--- config.mk ---
export PLATFORM = ihp-sg13g2
export DESIGN_NAME = lsu
export DESIGN_NICKNAME = d
export VERILOG_FILES = /design/src/rtl/lsu.sv
export SDC_FILE = /design/constraint.sdc
export NUM_CORES = 1
export LEC_CHECK = 0
export ABC_CLOCK_PERIOD_IN_PS = 930
export BUFFER_PORTS_ARGS = -buffer_cell sg13g2_buf_4
export CORE_UTILIZATION = 48
export CTS_BUF_LIST = sg13g2_buf_8
export CTS_CLUSTER_DIAMETER = 50
export DETAILED_ROUTE_END_ITERATION = 10
export MAX_ROUTING_LAYER = Metal4
export PLACE_DENSITY = 0.79
export SLEW_MARGIN = 40
export SYNTH_ARGS = -nofsm -noshare
export SYNTH_HDL_FRONTEND = slang
export SYNTH_SLANG_ARGS = --single-unit
--- constraint.sdc ---
create_clock -name clk_i -period 0.93 [get_ports clk_i]
set_input_delay 0.093 -clock clk_i [delete_from_list [all_inputs] [get_ports clk_i]]
set_output_delay 0.093 -clock clk_i [all_outputs]
set_load 0.05 [all_outputs]
--- src/rtl/lsu.sv ---
// Load/store unit: one data-memory transaction per request, with byte-lane
// alignment of store data and sign/zero extension of load data.
module lsu #(
  parameter int ADDR_W = 32
) (
  input  logic              clk_i,
  input  logic              rst_n_i,
  input  logic              start_i,
  input  logic              mem_read_i,
  input  logic              mem_write_i,
  input  logic [2:0]        funct3_i,
  input  logic [ADDR_W-1:0] addr_i,
  input  logic [31:0]       wdata_i,
  output logic              busy_o,
  output logic              done_o,
  output logic              fault_o,
  output logic [31:0]       rdata_o,
  output logic              dmem_req_o,
  output logic              dmem_we_o,
  output logic [ADDR_W-1:0] dmem_addr_o,
  output logic [3:0]        dmem_be_o,
  output logic [31:0]       dmem_wdata_o,
  input  logic              dmem_ready_i,
  input  logic [31:0]       dmem_rdata_i
);

  typedef enum logic [1:0] {
    IDLE  = 2'd0,
    REQ   = 2'd1,
    DONE  = 2'd2,
    FAULT = 2'd3
  } state_t;

  state_t      state_r;
  state_t      state_s;
  logic [2:0]  f3_r;
  logic [1:0]  off_r;
  logic [1:0]  off_s;
  logic        fault_s;
  logic        accept_s;
  logic        load_done_s;

  function automatic logic [3:0] calc_be(input logic [2:0] f3, input logic [1:0] off);
    logic [3:0] be;
    case (f3[1:0])
      2'b00:   be = 4'b0001 << off;
      2'b01:   be = 4'b0011 << off;
      2'b10:   be = 4'b1111;
      default: be = 4'b0000;
    endcase
    return be;
  endfunction

  function automatic logic [31:0] store_lanes(input logic [2:0] f3, input logic [31:0] wdata);
    logic [31:0] lanes;
    case (f3[1:0])
      2'b00:   lanes = {4{wdata[7:0]}};
      2'b01:   lanes = {2{wdata[15:0]}};
      default: lanes = wdata;
    endcase
    return lanes;
  endfunction

  function automatic logic [31:0] load_extract(input logic [2:0] f3, input logic [1:0] off,
                                               input logic [31:0] word);
    logic [31:0] sh;
    logic [31:0] res;
    sh = word >> {off, 3'b000};
    case (f3)
      3'b000:  res = {{24{sh[7]}}, sh[7:0]};
      3'b001:  res = {{16{sh[15]}}, sh[15:0]};
      3'b010:  res = word;
      3'b100:  res = {24'h000000, sh[7:0]};
      3'b101:  res = {16'h0000, sh[15:0]};
      default: res = 32'h0000_0000;
    endcase
    return res;
  endfunction

  // Unsigned loads are illegal as stores; everything else checks natural alignment.
  function automatic logic check_fault(input logic [2:0] f3, input logic [1:0] off,
                                       input logic is_write);
    logic flt;
    case (f3)
      3'b000:  flt = 1'b0;
      3'b001:  flt = off[0];
      3'b010:  flt = (off != 2'b00);
      3'b100:  flt = is_write;
      3'b101:  flt = is_write | off[0];
      default: flt = 1'b1;
    endcase
    return flt;
  endfunction

  // Next-state logic and transaction bookkeeping strobes.
  always_comb begin
    state_s     = state_r;
    off_s       = addr_i[1:0];
    fault_s     = check_fault(funct3_i, off_s, mem_write_i);
    accept_s    = 1'b0;
    load_done_s = 1'b0;
    case (state_r)
      IDLE: begin
        if (start_i && (mem_read_i || mem_write_i)) begin
          if (fault_s) begin
            state_s = FAULT;
          end else begin
            state_s  = REQ;
            accept_s = 1'b1;
          end
        end else begin
          state_s = IDLE;
        end
      end
      REQ: begin
        if (dmem_ready_i) begin
          state_s     = DONE;
          load_done_s = ~dmem_we_o;
        end else begin
          state_s = REQ;
        end
      end
      DONE:    state_s = IDLE;
      FAULT:   state_s = IDLE;
      default: state_s = IDLE;
    endcase
  end

  // State, status outputs and memory-side registers; status outputs mirror the next state.
  always_ff @(posedge clk_i) begin
    if (!rst_n_i) begin
      state_r      <= IDLE;
      f3_r         <= 3'b000;
      off_r        <= 2'b00;
      busy_o       <= 1'b0;
      done_o       <= 1'b0;
      fault_o      <= 1'b0;
      rdata_o      <= 32'h0000_0000;
      dmem_req_o   <= 1'b0;
      dmem_we_o    <= 1'b0;
      dmem_addr_o  <= '0;
      dmem_be_o    <= 4'b0000;
      dmem_wdata_o <= 32'h0000_0000;
    end else begin
      state_r    <= state_s;
      busy_o     <= (state_s == REQ);
      dmem_req_o <= (state_s == REQ);
      done_o     <= (state_s == DONE) || (state_s == FAULT);
      fault_o    <= (state_s == FAULT);
      if (accept_s) begin
        f3_r         <= funct3_i;
        off_r        <= off_s;
        dmem_we_o    <= mem_write_i;
        dmem_addr_o  <= {addr_i[ADDR_W-1:2], 2'b00};
        dmem_be_o    <= calc_be(funct3_i, off_s);
        dmem_wdata_o <= store_lanes(funct3_i, wdata_i);
      end
      if (load_done_s) begin
        rdata_o <= load_extract(f3_r, off_r, dmem_rdata_i);
      end
    end
  end

endmodule

--- ihp-sg13g2_excerpts/config.mk ---
# Some lines of ihp-sg13g2/config.mk
# The design's config.mk overrides what is set with ?=.
export DONT_USE_CELLS += \
sg13g2_lgcp_1 \
sg13g2_sighold \
sg13g2_slgcp_1 \
sg13g2_dfrbp_2
export IO_PLACER_V ?= Metal2
export IO_PLACER_H ?= Metal3
export MIN_ROUTING_LAYER    ?= Metal2
export MAX_ROUTING_LAYER    ?= Metal5
--- ihp-sg13g2_excerpts/tech.lef ---
# Some lines of ihp-sg13g2/lef/sg13g2_tech.lef
LAYER Metal2
  TYPE ROUTING ;
  DIRECTION VERTICAL ;
  PITCH 0.48 ;
  WIDTH 0.20 ;
END Metal2
LAYER Metal3
  TYPE ROUTING ;
  DIRECTION HORIZONTAL ;
  PITCH 0.42 ;
  WIDTH 0.20 ;
END Metal3
LAYER Metal4
  TYPE ROUTING ;
  DIRECTION VERTICAL ;
  PITCH 0.48 ;
  WIDTH 0.20 ;
END Metal4
LAYER Metal5
  TYPE ROUTING ;
  DIRECTION HORIZONTAL ;
  PITCH 0.42 ;
  WIDTH 0.20 ;
END Metal5
# Some lines of ihp-sg13g2/lef/sg13g2_stdcell.lef
SITE CoreSite
  CLASS CORE ;
  SIZE 0.48 BY 3.78 ;
END CoreSite
--- ihp-sg13g2_excerpts/setRC.tcl ---
# Some lines of ihp-sg13g2/setRC.tcl
# Resistance in kohm and capacitance in pF, per um of wire. Final timing uses extracted values instead.
set_layer_rc -layer Metal2 -resistance 2.53519E-03 -capacitance 1.69121E-04
set_layer_rc -layer Metal3 -resistance 1.54329E-03 -capacitance 1.82832E-04
set_layer_rc -layer Metal4 -resistance 6.31424E-04 -capacitance 1.66454E-04
set_layer_rc -layer Metal5 -resistance 6.84051E-04 -capacitance 8.57431E-05
set_wire_rc -signal -resistance 2.07259E-03 -capacitance 1.73072E-04
set_wire_rc -clock -resistance 2.48603E-03 -capacitance 1.44812E-04
--- ihp-sg13g2_excerpts/cells.lib ---
/* An excerpt, not the whole library; the values are those that the flow read. It holds, for a
   selection of cell families, the type with the most instances after synthesis (run 1). It also
   covers part of the worst setup path after layout (run 1). Delay tables are given for some arcs of
   that path. Where several tables fit an arc's edges, the slowest sets its delay; tables that set
   no delay on this path are left out. Everything else is left out. */
/* ihp-sg13g2/lib/sg13g2_stdcell_typ_1p20V_25C.lib */
library (sg13g2_stdcell_typ_1p20V_25C) {
  delay_model : table_lookup;
  capacitive_load_unit (1,pf);
  leakage_power_unit : "1pW";
  time_unit : "1ns";
  voltage_unit : "1V";
  input_threshold_pct_fall : 50;
  input_threshold_pct_rise : 50;
  nom_temperature : 25;
  nom_voltage : 1.2;
  output_threshold_pct_fall : 50;
  output_threshold_pct_rise : 50;
  slew_lower_threshold_pct_fall : 20;
  slew_lower_threshold_pct_rise : 20;
  slew_upper_threshold_pct_fall : 80;
  slew_upper_threshold_pct_rise : 80;
  operating_conditions (sg13g2_stdcell_typ_1p20V_25C) {
    process : 1;
    temperature : 25;
    voltage : 1.2;
  }
  lu_table_template (TIMING_DELAY_7x7ds1) {
    variable_1 : input_net_transition;
    variable_2 : total_output_net_capacitance;
  }
  cell (sg13g2_a21oi_1) {
    area : 9.072;
    cell_leakage_power : 114.477;
    pin (Y) {
      direction : "output";
      function : "!((A1*A2)+B1)";
      max_capacitance : 0.3;
      timing () {
        related_pin : "A2";
        timing_sense : negative_unate;
        timing_type : combinational;
        cell_fall (TIMING_DELAY_7x7ds1) {
          index_1 ("0.0186, 0.0966, 0.174, 0.3294, 0.6408, 1.263, 2.5074");
          index_2 ("0.001, 0.0234, 0.039, 0.0648, 0.108, 0.18, 0.3");
          values ( \
            "0.0437264, 0.138243, 0.202253, 0.307777, 0.484323, 0.777835, 1.26719", \
            "0.0725252, 0.175583, 0.240124, 0.345771, 0.522307, 0.816419, 1.30523", \
            "0.0914559, 0.207923, 0.275062, 0.381905, 0.558629, 0.85247, 1.34211", \
            "0.117786, 0.261257, 0.336195, 0.449849, 0.629933, 0.924408, 1.41415", \
            "0.153592, 0.344823, 0.436272, 0.566693, 0.762833, 1.06775, 1.55973", \
            "0.200996, 0.46861, 0.587389, 0.752247, 0.983912, 1.32493, 1.84301", \
            "0.265774, 0.637842, 0.805929, 1.027, 1.32473, 1.73945, 2.33171" \
          );
        }
      }
    }
    pin (A1) {
      direction : "input";
      capacitance : 0.00301392;
    }
    pin (A2) {
      direction : "input";
      capacitance : 0.00304949;
    }
    pin (B1) {
      direction : "input";
      capacitance : 0.00287829;
    }
  }
  cell (sg13g2_buf_4) {
    area : 14.5152;
    pin (X) {
      direction : "output";
      function : "A";
      max_capacitance : 1.2;
      timing () {
        related_pin : "A";
        timing_sense : positive_unate;
        timing_type : combinational;
        cell_rise (TIMING_DELAY_7x7ds1) {
          index_1 ("0.0186, 0.0966, 0.174, 0.3294, 0.6408, 1.263, 2.5074");
          index_2 ("0.001, 0.0936, 0.156, 0.2592, 0.432, 0.72, 1.2");
          values ( \
            "0.0708627, 0.146472, 0.190494, 0.262318, 0.382614, 0.582578, 0.915767", \
            "0.112562, 0.189354, 0.233147, 0.305124, 0.425221, 0.625319, 0.958699", \
            "0.142069, 0.221334, 0.264958, 0.336668, 0.456993, 0.657009, 0.989728", \
            "0.186016, 0.270647, 0.313167, 0.384914, 0.504516, 0.704125, 1.03711", \
            "0.250398, 0.343617, 0.387176, 0.458528, 0.576566, 0.774763, 1.10751", \
            "0.343592, 0.452729, 0.497676, 0.567669, 0.685707, 0.882699, 1.21466", \
            "0.476174, 0.609273, 0.659483, 0.731131, 0.84833, 1.04444, 1.3752" \
          );
        }
      }
    }
    pin (A) {
      direction : "input";
      capacitance : 0.00370215;
    }
  }
  cell (sg13g2_dfrbpq_1) {
    area : 48.9888;
    cell_leakage_power : 510.516;
    pin (Q) {
      direction : "output";
      function : "IQ";
      max_capacitance : 0.3;
    }
    pin (CLK) {
      direction : "input";
      capacitance : 0.00276968;
    }
    pin (D) {
      direction : "input";
      capacitance : 0.00141962;
    }
    pin (RESET_B) {
      direction : "input";
      capacitance : 0.00508666;
    }
    ff (IQ,IQN) {
      clear : "RESET_B'";
      clocked_on : "CLK";
      next_state : "D";
    }
  }
  cell (sg13g2_mux4_1) {
    area : 38.1024;
    pin (X) {
      direction : "output";
      function : "(A0*(!S0*!S1))+(A1*(S0*!S1))+(A2*(!S0*S1))+(A3*(S0*S1))";
      max_capacitance : 0.3;
      timing () {
        related_pin : "S0";
        timing_sense : negative_unate;
        timing_type : combinational;
        when : "(A2 * !A3 * S1)";
        cell_fall (TIMING_DELAY_7x7ds1) {
          index_1 ("0.0186, 0.0966, 0.174, 0.3294, 0.6408, 1.263, 2.5074");
          index_2 ("0.001, 0.0234, 0.039, 0.0648, 0.108, 0.18, 0.3");
          values ( \
            "0.194835, 0.275779, 0.316005, 0.376246, 0.473544, 0.633285, 0.898353", \
            "0.234428, 0.315231, 0.355565, 0.416041, 0.513167, 0.672991, 0.938279", \
            "0.259685, 0.3404, 0.380296, 0.440952, 0.538142, 0.697789, 0.963171", \
            "0.296848, 0.377372, 0.417106, 0.477745, 0.574825, 0.734406, 0.999884", \
            "0.352369, 0.433161, 0.472763, 0.533236, 0.630368, 0.789764, 1.05485", \
            "0.432988, 0.514317, 0.554269, 0.61458, 0.711835, 0.871289, 1.13639", \
            "0.545097, 0.628162, 0.66899, 0.729649, 0.827378, 0.987331, 1.25271" \
          );
        }
      }
    }
    pin (A0) {
      direction : "input";
      capacitance : 0.0027824;
    }
    pin (A1) {
      direction : "input";
      capacitance : 0.00275974;
    }
    pin (A2) {
      direction : "input";
      capacitance : 0.00278105;
    }
    pin (A3) {
      direction : "input";
      capacitance : 0.00284281;
    }
    pin (S0) {
      direction : "input";
      capacitance : 0.00824878;
    }
    pin (S1) {
      direction : "input";
      capacitance : 0.00501805;
    }
  }
  cell (sg13g2_nand3_1) {
    area : 9.072;
    cell_leakage_power : 87.1848;
    pin (Y) {
      direction : "output";
      function : "!(A*B*C)";
      max_capacitance : 0.3;
    }
    pin (A) {
      direction : "input";
      capacitance : 0.00287977;
    }
    pin (B) {
      direction : "input";
      capacitance : 0.00300949;
    }
    pin (C) {
      direction : "input";
      capacitance : 0.00297917;
    }
  }
  cell (sg13g2_o21ai_1) {
    area : 9.072;
    cell_leakage_power : 126.64;
    pin (Y) {
      direction : "output";
      function : "!((A1+A2)*B1)";
      max_capacitance : 0.3;
    }
    pin (A1) {
      direction : "input";
      capacitance : 0.00337155;
    }
    pin (A2) {
      direction : "input";
      capacitance : 0.0033406;
    }
    pin (B1) {
      direction : "input";
      capacitance : 0.00320963;
    }
  }
}
# == Yosys cells after proc, flatten, opt, wreduce, memory -nomap -nowiden ==
# Cells that the tools add are included.
# word_totals
register_bits,109
in_bits,105
out_inout_bits,105
word_cells,54
# classes
eq_ne,16
shift,3
mux,13
bitwise_logic,2
n_reduce_logical,9
# ops
operator,count
$pmux W32 S5,1
$pmux W32 S2,1
$shr A32 B5 Y16,1
$eq A3 B3 Y1 const B,4
$pmux W4 S3,1
$eq A2 B2 Y1 const B,5
$eq A2 B1 Y1 const B,3
$eq A3 B1 Y1 const B,2
$eq A3 B2 Y1 const B,2
$logic_not A3 Y1,2
$mux W2,3
$pmux W2 S3,1
$mux W1,5
$pmux W1 S5,1
$logic_not A2 Y1,2
$shl A1 B2 Y4 const A,1
$shl A2 B2 Y4 const A,1
$logic_or A1 B1 Y1,2
$reduce_bool A2 Y1,1
$reduce_or A2 Y1,1
$logic_and A1 B1 Y1,1
$not A1 Y1,1
$or A1 B1 Y1,1

# == Logic depth before layout (Yosys ltp) ==
# Gate-level depths: netlist (run 1).
# logic_depth
ltp_word,7
depth_mapped,7
ltp_nobuf,4

# == Worst setup path after synthesis (run 1) ==
# Ideal clock, no wire load.
# synth_path
path_kind,register to register
start,register done_o (netlist name)
end,register f3_r[1]
arrival_ns,0.933
path_slack_ns,-0.129
path_stages_with_launch,7
synth_period_minus_slack_ns,1.059
path_cell_list,dfrbpq_1 nor2_1 and3_1 buf_8 buf_1 nand3_1 a21oi_1
# synth_rtl
item,line,text
end signal: assignment,151,f3_r <= funct3_i;
end: declaration,36,logic [2:0] f3_r;

# == Worst setup path in the final report (run 1) ==
# layout_path
start,register off_r[0]
end,register rdata_o[2]
# layout_between
elab_chain_cells,2
# layout_rtl
item,line,text
start: declaration,37,logic [1:0] off_r;
start signal: assignment,152,off_r <= off_s;
$shr A32 B5 Y16,68,"sh = word >> {off, 3'b000};"
$pmux W32 S5,69,case (f3)
end signal: assignment,159,"rdata_o <= load_extract(f3_r, off_r, dmem_rdata_i);"
end: declaration,17,"output logic [31:0] rdata_o,"
# Every way passes these cells.
# A chain may end at the register's enable or synchronous reset.

# == Cells and area after synthesis (run 1), for the excerpt's cell types ==
# synth_cell_usage
cell,count,total_area_um2
a21oi_1,120,1088.6
dfrbpq_1,108,5290.8
o21ai_1,90,816.5
nand3_1,54,489.9
buf_4,11,159.7
mux4_1,8,304.8
types not in the excerpt (27),214,2786.2
all cells,605,10936.5

# == Cell delays on the worst setup path of the routed design (run 1) ==
# With extracted wires. A load is pins plus wire; the timer also models wire resistance, so a delay can differ from the table's value at that load.
# layout_launch
path_kind,register to register
launch_clk_at_ns,0.2361
# layout_arcs
cell,arc,edge_in_out,input_wire_delay_ns,in_slew_ns,fanout,output_load_pF,cell_delay_ns
dfrbpq_2,CLK->Q,rise->rise,0.0000,0.0328,5,0.0381,0.2320
buf_4,A->X,rise->rise,0.0001,0.0875,6,0.0425,0.1417
buf_8,A->X,rise->rise,0.0008,0.0587,8,0.0628,0.0991
mux4_1,S0->X,rise->fall,0.0014,0.0442,1,0.0084,0.2344
a22oi_1,B1->Y,fall->rise,0.0001,0.0532,1,0.0056,0.0983
a21oi_1,A2->Y,rise->fall,0.0001,0.0950,1,0.0077,0.1029
# layout_capture
arrival_ns,1.1469
t_required_ns,1.0388
path_slack_ns,-0.1082

==> results of run 1 <==
-- cell usage after synthesis, types with 2 or more instances --
cell type  instances  area, um2
nor3_1            35        318
mux2_1            45        816
nor2b_1           11       99.8
buf_8             15        354
buf_16             5        227
o21ai_1           90        816
nand2_1            4       29.0
nand2b_1           2       18.1
buf_1             27        196
mux2_2             3       59.9
dfrbpq_1         108       5290
nor2_1             8       58.1
nand3b_1           2       25.4
a22oi_1           18        195
buf_4             11        160
and2_1             2       18.1
buf_2             15        136
inv_1              6       32.7
nand3_1           54        490
nor3_2             3       49.0
nand4_1            3       32.7
mux4_1             8        305
a21oi_1          120       1090
-- sequential cells by signal (all words and copies together) (netlist names) --
signal / count
dmem_wdata_o: 32
done_o: 1
f3_r: 3
dmem_addr_o: 30
dmem_be_o: 4
off_r: 2
rdata_o: 32
fault_o: 1
dmem_req_o: 1
state_r: 1
dmem_we_o: 1
-- power groups by stage --
stage | sequential, W | clock, W | combinational, W
after floorplan | 0.00701 | 0 | 0.000909
after global placement | 0.00672 | 0 | 0.00195
after detailed placement | 0.00672 | 0 | 0.00199
after CTS | 0.00666 | 0.00262 | 0.00220
after global routing | 0.00668 | 0.00280 | 0.00257
final | 0.00667 | 0.00258 | 0.00244
-- layout make-up --
class                   count  area [um2]
multi-input cells         416        4970
fillers                   884        5200
clock inverters            15        81.6
flip-flops and latches    108        5300
clock buffers              17         401
repair buffers            347        5370
inverters                   6        32.7
tie cells                 110         798
-- path summary, 6_finish.rpt --
check / startpoint / endpoint / slack (ps) / cells past startpoint
hold / removal: addr_i[7] / dmem_addr_o[7] / 30 / 3
setup / recovery: off_r[0] / rdata_o[2] / -110 / 5
hold reg to reg: dmem_wdata_o[22] / dmem_wdata_o[22] / 300 / 2
setup reg to reg: off_r[0] / rdata_o[2] / -110 / 5
-- per-layer routing --
layer	up-vias	GRT usage
Metal1	3018	-
Metal4	0	0.00441
Metal3	255	0.170
Metal2	2885	0.293
Metal5	-	-
-- kinds of logic after synthesis --
kind of cell,Yosys count
AOI/OAI and AO/OA,231
other,2
and+or+nand+nor,129
DFF,108
buffers and inverters,79
muxes,56
-- cell usage in the layout (no fill, tap or decap), types with 3 or more instances in the layout --
cell | synthesis | layout
a21oi_1 | 120 | 85
a21oi_2 | 1 | 36
a22oi_1 | 18 | 18
buf_1 | 27 | 48
buf_16 | 5 | 14
buf_2 | 15 | 21
buf_4 | 11 | 224
buf_8 | 15 | 57
dfrbpq_1 | 108 | 105
dfrbpq_2 | 0 | 3
inv_1 | 6 | 21
mux2_1 | 45 | 45
mux2_2 | 3 | 3
mux4_1 | 8 | 8
nand2_1 | 4 | 4
nand3_1 | 54 | 54
nand4_1 | 3 | 3
nor2_1 | 8 | 5
nor2_2 | 0 | 3
nor2b_1 | 11 | 10
nor3_1 | 35 | 4
nor3_2 | 3 | 34
o21ai_1 | 90 | 90
tiehi | 1 | 108
-- worst max-delay path, cell delays in order, from the launching register on --
cell and delay, ps:
dfrbpq_2 230, buf_4 140, buf_8 100, mux4_1 230, a22oi_1 100, a21oi_1 100
-- stage by stage --
stage,cells,setup TNS [ps],setup WS (ps),cell area (um2)
after floorplan,713,-1320,-72.6,11800
after global placement,976,-6340,-127,15200
after detailed placement,977,-15620,-321,15200
after CTS,1013,-2410,-112,16300
after global routing,1019,-10660,-166,16900
final,1019,-4470,-108,16900
-- timing repair --
item | in CTS | in global routing
setup buffers | 4 | 6
endpoints found under the setup margin | 105 | 105
gates resized for setup | 64 | 80
pin swaps | 51 | 51
==> flow_summary.toml, run 1 <==
[power]
power_density_nw_per_um2 = 690
p_comb_frac = 0.209
power.total_w = 0.0117
power.share.switching = 0.218
power_frac_seq = 0.570
clkPwrFrac = 0.220
p_sw_w = 0.00254
intPower_w = 0.00914
ir_drop_v = 0.0105
leakagePower_nw = 499

[detailed_routing]
drt_first_pass_iters = 4
wl_metal4_mm = 1.61
ant_nets = 0
drt-total-wl_mm = 30.7
vias = 6158
routed_via_density = 6.04
highest_layer = "Metal4"
wl_metal2_mm = 16.3
wire_per_inst_um = 30.1
wl_metal3_mm = 12.8
drtIter0Drc = 428
drc = 0

[sta]
setup_viol = 93
max_freq_ghz = 0.963
rsz0062_at_grt = "yes"
final_hold_viol_count = 0
fin_worst_skew_ps = 8.55
tightest_slew_ps = 219
fin_crit_sh = 1.12
fin_crit_ps = 1040
fanout_violations = 1
setup_ws_ps = -108
slew_violations = 0
relSlewSlack = 0.913
whs_ps = 30.2

[hold_path]
hp-class = "in2reg"

[cells_and_area]
n_antenna_cell = 0
fin_nets = 1111
syn_to_final_growth_pct = 55.0
utilization = 0.765
drive_gt1_frac = 0.394

[placement]
hpwl_mm = 24.2
gp_congestion = 0.704
io_buffers = 207

[clocking]
cts_tree = "built"
h-tree-depth = 4
cts.sinks = 108
numCtsBuffers = 17
clockRootBuffer = "buf_8"
cts_hold_buffers = 0
clk_latency_ps = 240
cts_buffer_depth = 2
clkTransAtPathRegs_ps = 40

[synth]
syn_avg_cell_area_um2 = 18.1
synth-simple-area-share = 0.110
ys_warn_count = 1
synthMuxAreaShare = 0.108
synth_cell_types = 33
synthXorXnorAreaFrac = 0
synth_compound_area_frac = 0.196
yosys_most_used_dff = "dfrbpq_1"
synth_comb_area_leader = "compound AO/OA/AOI/OAI gates"
ys_seq_area_frac = 0.484
syn_area_um2 = 10900
synth_seq_cells = 108
syn_inst = 605

[critical_path]
path_class = "reg2reg"
end_kind = "flop"
arrival_ps = 1150
start_kind = "flop"
path_max_fanout = 8
worstPathRequired_ps = 1040

[floorplan]
coreArea_um2 = 22100
die_h_um = 186
start_util = 0.494
taps = 0
rows = 39
dieArea_um2 = 34600
die_w_um = 186
io_pins = 210

[run_status]
violations = "fanout limit, setup timing"
status = "finished, violations left"

[global_route]
overflow = 0
grt_max_degree = 17
antenna_found_initial = 0
grt_pass1_wl_mm = 44.3
grt.total_usage = 0.157
grt_pass1_vias = 6221

[job]
cap_viol_max_count = 0
Power figures use the tool's default switching activity.
==> inputs of run 2 (changes only) <==
--- a/config.mk
+++ b/config.mk
@@ -17,3 +17,4 @@
 export SYNTH_ARGS = -nofsm -noshare
 export SYNTH_HDL_FRONTEND = slang
 export SYNTH_SLANG_ARGS = --single-unit
+export TNS_END_PERCENT = 50
==> run 2 against run 1 <==
Final cell count shrank 0.79%. Count of clock-buffer cells in the layout is the same. Via count shrank 1.9%. Register-to-register slack gained 20 ps. Critical path type unchanged. Clock skew shrank 3.8 ps. Fmax grew 1.9%. Critical path depth grew 2. The flow still finishes with violations (fanout limit, setup timing). Sequential power is essentially flat. Non-clock buffer count grew 3. Wire length shrank 1.5%. Total power shrank 1.3%.
==> flow_summary.toml, run 2 (synthesized netlist as in run 1, its figures left out) <==
[run_status]
status = "finished, violations left"
violations = "fanout limit, setup timing"

[critical_path]
critPathTopFamily = "buffers and inverters"
max_stage_delay_ps = 190
crit_chain = "nor2_2 -> nand3_1 -> buf_8 -> buf_16 -> buf_8 -> o21ai_1 -> a21oi_1"
path_class = "reg2reg"
end_kind = "flop"
path_buf_inv = 3
slowest_stage = "dfrbpq_2"
start_kind = "flop"
worstPathRequired_ps = 1040
arrival_ps = 1130
path_max_fanout = 8
path_common_cell = "buf_8"

[detailed_routing]
drtIter0Drc = 538
routed_via_density = 5.98
ant_nets = 0
vias = 6044
drc = 0
drt-total-wl_mm = 30.2
drt_first_pass_iters = 5
wire_per_inst_um = 29.9

[sta]
max_freq_ghz = 0.981
fanout_violations = 1
relSlewSlack = 0.915
fin_crit_ps = 1020
tightest_slew_ps = 213
fin_worst_skew_ps = 4.79
rsz0062_at_grt = "yes"
setup_ws_ps = -89.2
fin_crit_sh = 1.10
final_hold_viol_count = 0
setup_viol = 94
slew_violations = 0
whs_ps = 24.6

[cells_and_area]
syn_to_final_growth_pct = 53.6
n_antenna_cell = 0
drive_gt1_frac = 0.373
fillers = 867
reg_top3 = "dmem_wdata_o: 32 flops, rdata_o: 32 flops, dmem_addr_o: 30 flops"
final_common_cell = "buf_4"
final_cell_mix = "buf_4 (215), tiehi (108), dfrbpq_1 (105), a21oi_1 (91), o21ai_1 (90)"
fin_nets = 1114
finalInstanceArea_um2 = 16800

[floorplan]
die_h_um = 186
dieArea_um2 = 34600
taps = 0
die_w_um = 186
start_util = 0.494
io_pins = 210
rows = 39
coreArea_um2 = 22100

[placement]
hpwl_mm = 24.1
gp_congestion = 0.698
placed_area_um2 = 15400
io_buffers = 207

[clocking]
cts_tree = "built"
cts.sinks = 108
h-tree-depth = 4
clockRootBuffer = "buf_8"
clkTransAtPathRegs_ps = 40
numCtsBuffers = 17
clk_latency_ps = 240
cts_buffer_depth = 2

[global_route]
grt_max_degree = 17
grt-busiest-layer = "Metal2"
overflow = 0
use_metal4 = 0.00169
grt_pass1_wl_mm = 44.9
grt.total_usage = 0.159
grtUsagemetal3 = 0.174
grt_pass1_vias = 6233
use_metal2 = 0.297
antenna_found_initial = 0

[power]
ir_drop_v = 0.0125
power_density_nw_per_um2 = 687
power.total_w = 0.0115
leakagePower_nw = 513

[hold_path]
hp-class = "in2reg"

[job]
cap_viol_max_count = 0
==> run 2: report_power, final <==
part	switching (W)	internal (W)
sequential	0.000103	0.00656
clock	0.00113	0.00135
combinational	0.00121	0.00118
total	0.00244	0.00909
==> run 2: cell type report <==
| cell class | count | area (um2) | area share |
|---|---|---|---|
| inverters | 6 | 32.7 | 0.00194 |
| tie cells | 110 | 798 | 0.0475 |
| clock inverters | 4 | 21.8 | 0.00130 |
| repair buffers | 350 | 5410 | 0.322 |
| flip-flops and latches | 108 | 5300 | 0.315 |
| multi-input cells | 416 | 4840 | 0.288 |
| clock buffers | 17 | 401 | 0.0239 |
==> run 2: routing by layer <==
layer / wire, um / part of all wire
Metal2: 16100 / 0.53
Metal4: 1280 / 0.042
Metal5: 0 / 0
Metal3: 12900 / 0.43
==> run 2: path summary, 6_finish.rpt <==
check / startpoint / end / slack (ps) / cells past startpoint
worst max-delay path: done_o / dmem_wdata_o[29] / -90 / 7
worst min-delay path: addr_i[5] / dmem_addr_o[5] / 20 / 3
worst max register to register: done_o / dmem_wdata_o[29] / -90 / 7
worst min register to register: dmem_wdata_o[14] / dmem_wdata_o[14] / 290 / 2
==> run 2: through the flow <==
stage,util,setup TNS [ps],instances,setup WS [ps]
3_5_place_dp,0.696,-9930,979,-142
5_1_grt,0.758,-9100,1011,-144
6_report,0.758,-3270,1011,-89.2
2_1_floorplan,-,-1320,713,-75.2
3_3_place_gp,0.696,-5980,978,-97.0
4_1_cts,0.741,-2530,1009,-84.5
==> run 2: worst min-delay path: stages <==
cell	delay [ps]
buf_4	60
nand3_1	30
a21oi_1	50
==> run 2: timing repair <==
item,4_1_cts,5_1_grt
gates cloned,0,0
hold buffers,0,0
resized for setup,59,47
endpoints found under the setup margin,104,106
pin swaps,51,60
setup buffers,10,2
==> inputs of run 3 (changes only) <==
--- a/config.mk
+++ b/config.mk
@@ -5,6 +5,7 @@
 export SDC_FILE = /design/constraint.sdc
 export NUM_CORES = 1
 export LEC_CHECK = 0
+export ABC_AREA = 1
 export ABC_CLOCK_PERIOD_IN_PS = 930
 export BUFFER_PORTS_ARGS = -buffer_cell sg13g2_buf_4
 export CORE_UTILIZATION = 48
@@ -12,7 +13,7 @@
 export CTS_CLUSTER_DIAMETER = 50
 export DETAILED_ROUTE_END_ITERATION = 10
 export MAX_ROUTING_LAYER = Metal4
-export PLACE_DENSITY = 0.79
+export PLACE_DENSITY = 0.8
 export SLEW_MARGIN = 40
 export SYNTH_ARGS = -nofsm -noshare
 export SYNTH_HDL_FRONTEND = slang
==> constraint.sdc (replaced) <==
create_clock -name clk_i -period 0.93 [get_ports clk_i]
set_input_delay 0.093 -clock clk_i [delete_from_list [all_inputs] [get_ports clk_i]]
set_output_delay 0.093 -clock clk_i [all_outputs]
set_load 0.02 [all_outputs]
==> run 3 against run 2 <==
The run still ends with fanout limit, setup timing unresolved. Die area fell by 3.8%. Via count up 9.6%. Synthesized cell count is 14% higher. Critical path type unchanged. Sequential power barely moved. Sequential cell count unchanged. Global-route usage grew 0.53 points.
==> flow_summary.toml, run 3 <==
[critical_path]
end_kind = "flop"
path_common_cell = "nor2_1"
max_stage_delay_ps = 190
path_buf_inv = 4
path_class = "reg2reg"
critPathTopFamily = "simple AND/OR/NAND/NOR gates"
path_depth = 10
arrival_ps = 1310
slowest_stage = "dfrbpq_2"
start_kind = "flop"
worstPathRequired_ps = 1040
path_max_fanout = 8
reg2reg_depth = 10
crit_chain = "inv_2 -> nand3_1 -> a21oi_2 -> nand2_2 -> buf_8 -> buf_16 -> buf_1 -> nor2_1 -> a21oi_1 -> nor2_1"

[sta]
final_hold_viol_count = 0
relSlewSlack = 0.905
whs_ps = 40.2
fin_worst_skew_ps = 9.04
setup_ws_ps = -271
fanout_violations = 1
max_freq_ghz = 0.833
rsz0062_at_grt = "yes"
slew_violations = 0
tightest_slew_ps = 239
fin_crit_sh = 1.29
fin_crit_ps = 1200
setup_viol = 108

[global_route]
grt_max_degree = 17
grt.total_usage = 0.164
antenna_found_initial = 0
grtUsagemetal3 = 0.169
overflow = 0
grt_pass1_vias = 6309
grt_pass1_wl_mm = 45.1
grt-busiest-layer = "Metal2"
use_metal2 = 0.317
use_metal4 = 0.00581

[placement]
placed_cells = 1079
io_buffers = 207
hpwl_mm = 21.8
gp_congestion = 0.707

[synth]
synth_area_leader_cell = "dfrbpq_1"
syn_inst = 690
synth_seq_cells = 108
synth_top_area_frac = 0.507
yosys_most_used_dff = "dfrbpq_1"
synth_compound_area_frac = 0.168
synth_comb_area_leader = "simple AND/OR/NAND/NOR gates"
synthXorXnorAreaFrac = 0
ys_warn_count = 1
syn_avg_cell_area_um2 = 15.1
ys_seq_area_frac = 0.507
synth_common_cells = "nor2_1 (159), dfrbpq_1 (108), a21oi_1 (99)"
ys_top_cells_by_area = "dfrbpq_1 (51%), nor2_1 (11%), a21oi_1 (8.6%), o21ai_1 (4.3%), nand2_1 (4.1%)"
syn_area_um2 = 10400
synthMostInstantiatedCell = "nor2_1"
synthMuxAreaShare = 0.00348
synth_cell_types = 31
synth-simple-area-share = 0.228

[floorplan]
io_pins = 210
taps = 0
dieArea_um2 = 33300
rows = 38
start_util = 0.494
coreArea_um2 = 21100
die_h_um = 182
die_w_um = 182

[clocking]
numCtsBuffers = 17
clk_latency_ps = 240
h-tree-depth = 4
clkTransAtPathRegs_ps = 40
cts_buffer_depth = 2
cts.sinks = 108
clockRootBuffer = "buf_8"
cts_tree = "built"
cts_hold_buffers = 0

[detailed_routing]
ant_nets = 0
wl_metal3_mm = 13.6
drt-total-wl_mm = 34.7
wl_metal4_mm = 2.82
vias = 6625
drt_first_pass_iters = 5
drtIter0Drc = 609
wl_metal2_mm = 18.3
drc = 0
wire_per_inst_um = 30.8
routed_via_density = 5.87

[power]
ir_drop_v = 0.0101
power_density_nw_per_um2 = 659
leakagePower_nw = 436
power.total_w = 0.0113

[cells_and_area]
final_common_cell = "buf_4"
multiInputGateArea_um2 = 4940
fillers = 733
final_cell_mix = "buf_4 (226), tiehi (108), dfrbpq_1 (104), nor2_2 (81), nor2_1 (79)"
utilization = 0.813
instances_no_fill = 1129
ff_latch_area_um2 = 5300
reg_top3 = "dmem_wdata_o: 32 flops, rdata_o: 32 flops, dmem_addr_o: 30 flops"
fin_nets = 1221
syn_to_final_growth_pct = 64.4
drive_gt1_frac = 0.430
n_antenna_cell = 0

[run_status]
status = "finished, violations left"
violations = "fanout limit, setup timing"

[hold_path]
whs_path_depth = 3
hp-class = "in2reg"

[job]
cap_viol_max_count = 0
-- run 3: path summary, 6_finish.rpt --
path,endpoint,from,slack (ps)
setup / recovery,dmem_wdata_o[23],done_o,-270
hold / removal,dmem_addr_o[15],addr_i[15],40
setup reg to reg,dmem_wdata_o[23],done_o,-270
hold reg to reg,dmem_wdata_o[14],dmem_wdata_o[14],310
-- run 3: what timing repair did --
action / in CTS / in global routing
pin swaps: 19 / 39
setup buffers: 11 / 7
gates cloned: 0 / 0
resized for setup: 139 / 105
endpoints found under the setup margin: 102 / 108
-- run 3: cells by family (layout without fill, tap and decap cells) --
logic type	after synthesis	in the layout
flip-flops	108	108
buffers and inverters	97	428
multiplexers	2	2
AO/OA/AOI/OAI	179	179
other	2	110
AND/OR/NAND/NOR	302	302
-- run 3: report_power, final --
group / total, W / switching [W] / internal [W]
sequential: 0.00668 / 0.000114 / 0.00656
clock: 0.00266 / 0.00127 / 0.00139
combinational: 0.00196 / 0.000987 / 0.000968
total: 0.0113 / 0.00237 / 0.00892
-- run 3: per-layer routing --
layer | vias up | part of all wire
Metal1 | 3131 | -
Metal2 | 3094 | 0.53
Metal3 | 400 | 0.39
Metal4 | 0 | 0.081
Metal5 | - | 0
-- run 3: worst reg2reg max path, stage by stage, from the launching register on --
cell and delay, ps:
dfrbpq_2 190, inv_2 40, nand3_1 110, a21oi_2 130
nand2_2 100, buf_8 110, buf_16 80, buf_1 90
nor2_1 90, a21oi_1 70, nor2_1 70
-- run 3: area by class of cell --
| class | instances | area share |
|---|---|---|
| inverter | 43 | 0.0178 |
| clock inverter | 15 | 0.00476 |
| timing repair buffer | 353 | 0.310 |
| tie | 110 | 0.0466 |
| multi-input combinational | 483 | 0.288 |
| clock buffer | 17 | 0.0234 |
| sequential | 108 | 0.309 |
-- run 3: per-stage QoR --
step | setup WS, ps | setup TNS (ps) | area [um2]
floorplan | -95.1 | -957 | 11300
global placement | -156 | -11550 | 14900
detailed placement | -230 | -16580 | 14900
CTS | -104 | -6370 | 16400
global route | -337 | -26640 | 17100
finish | -271 | -18920 | 17100
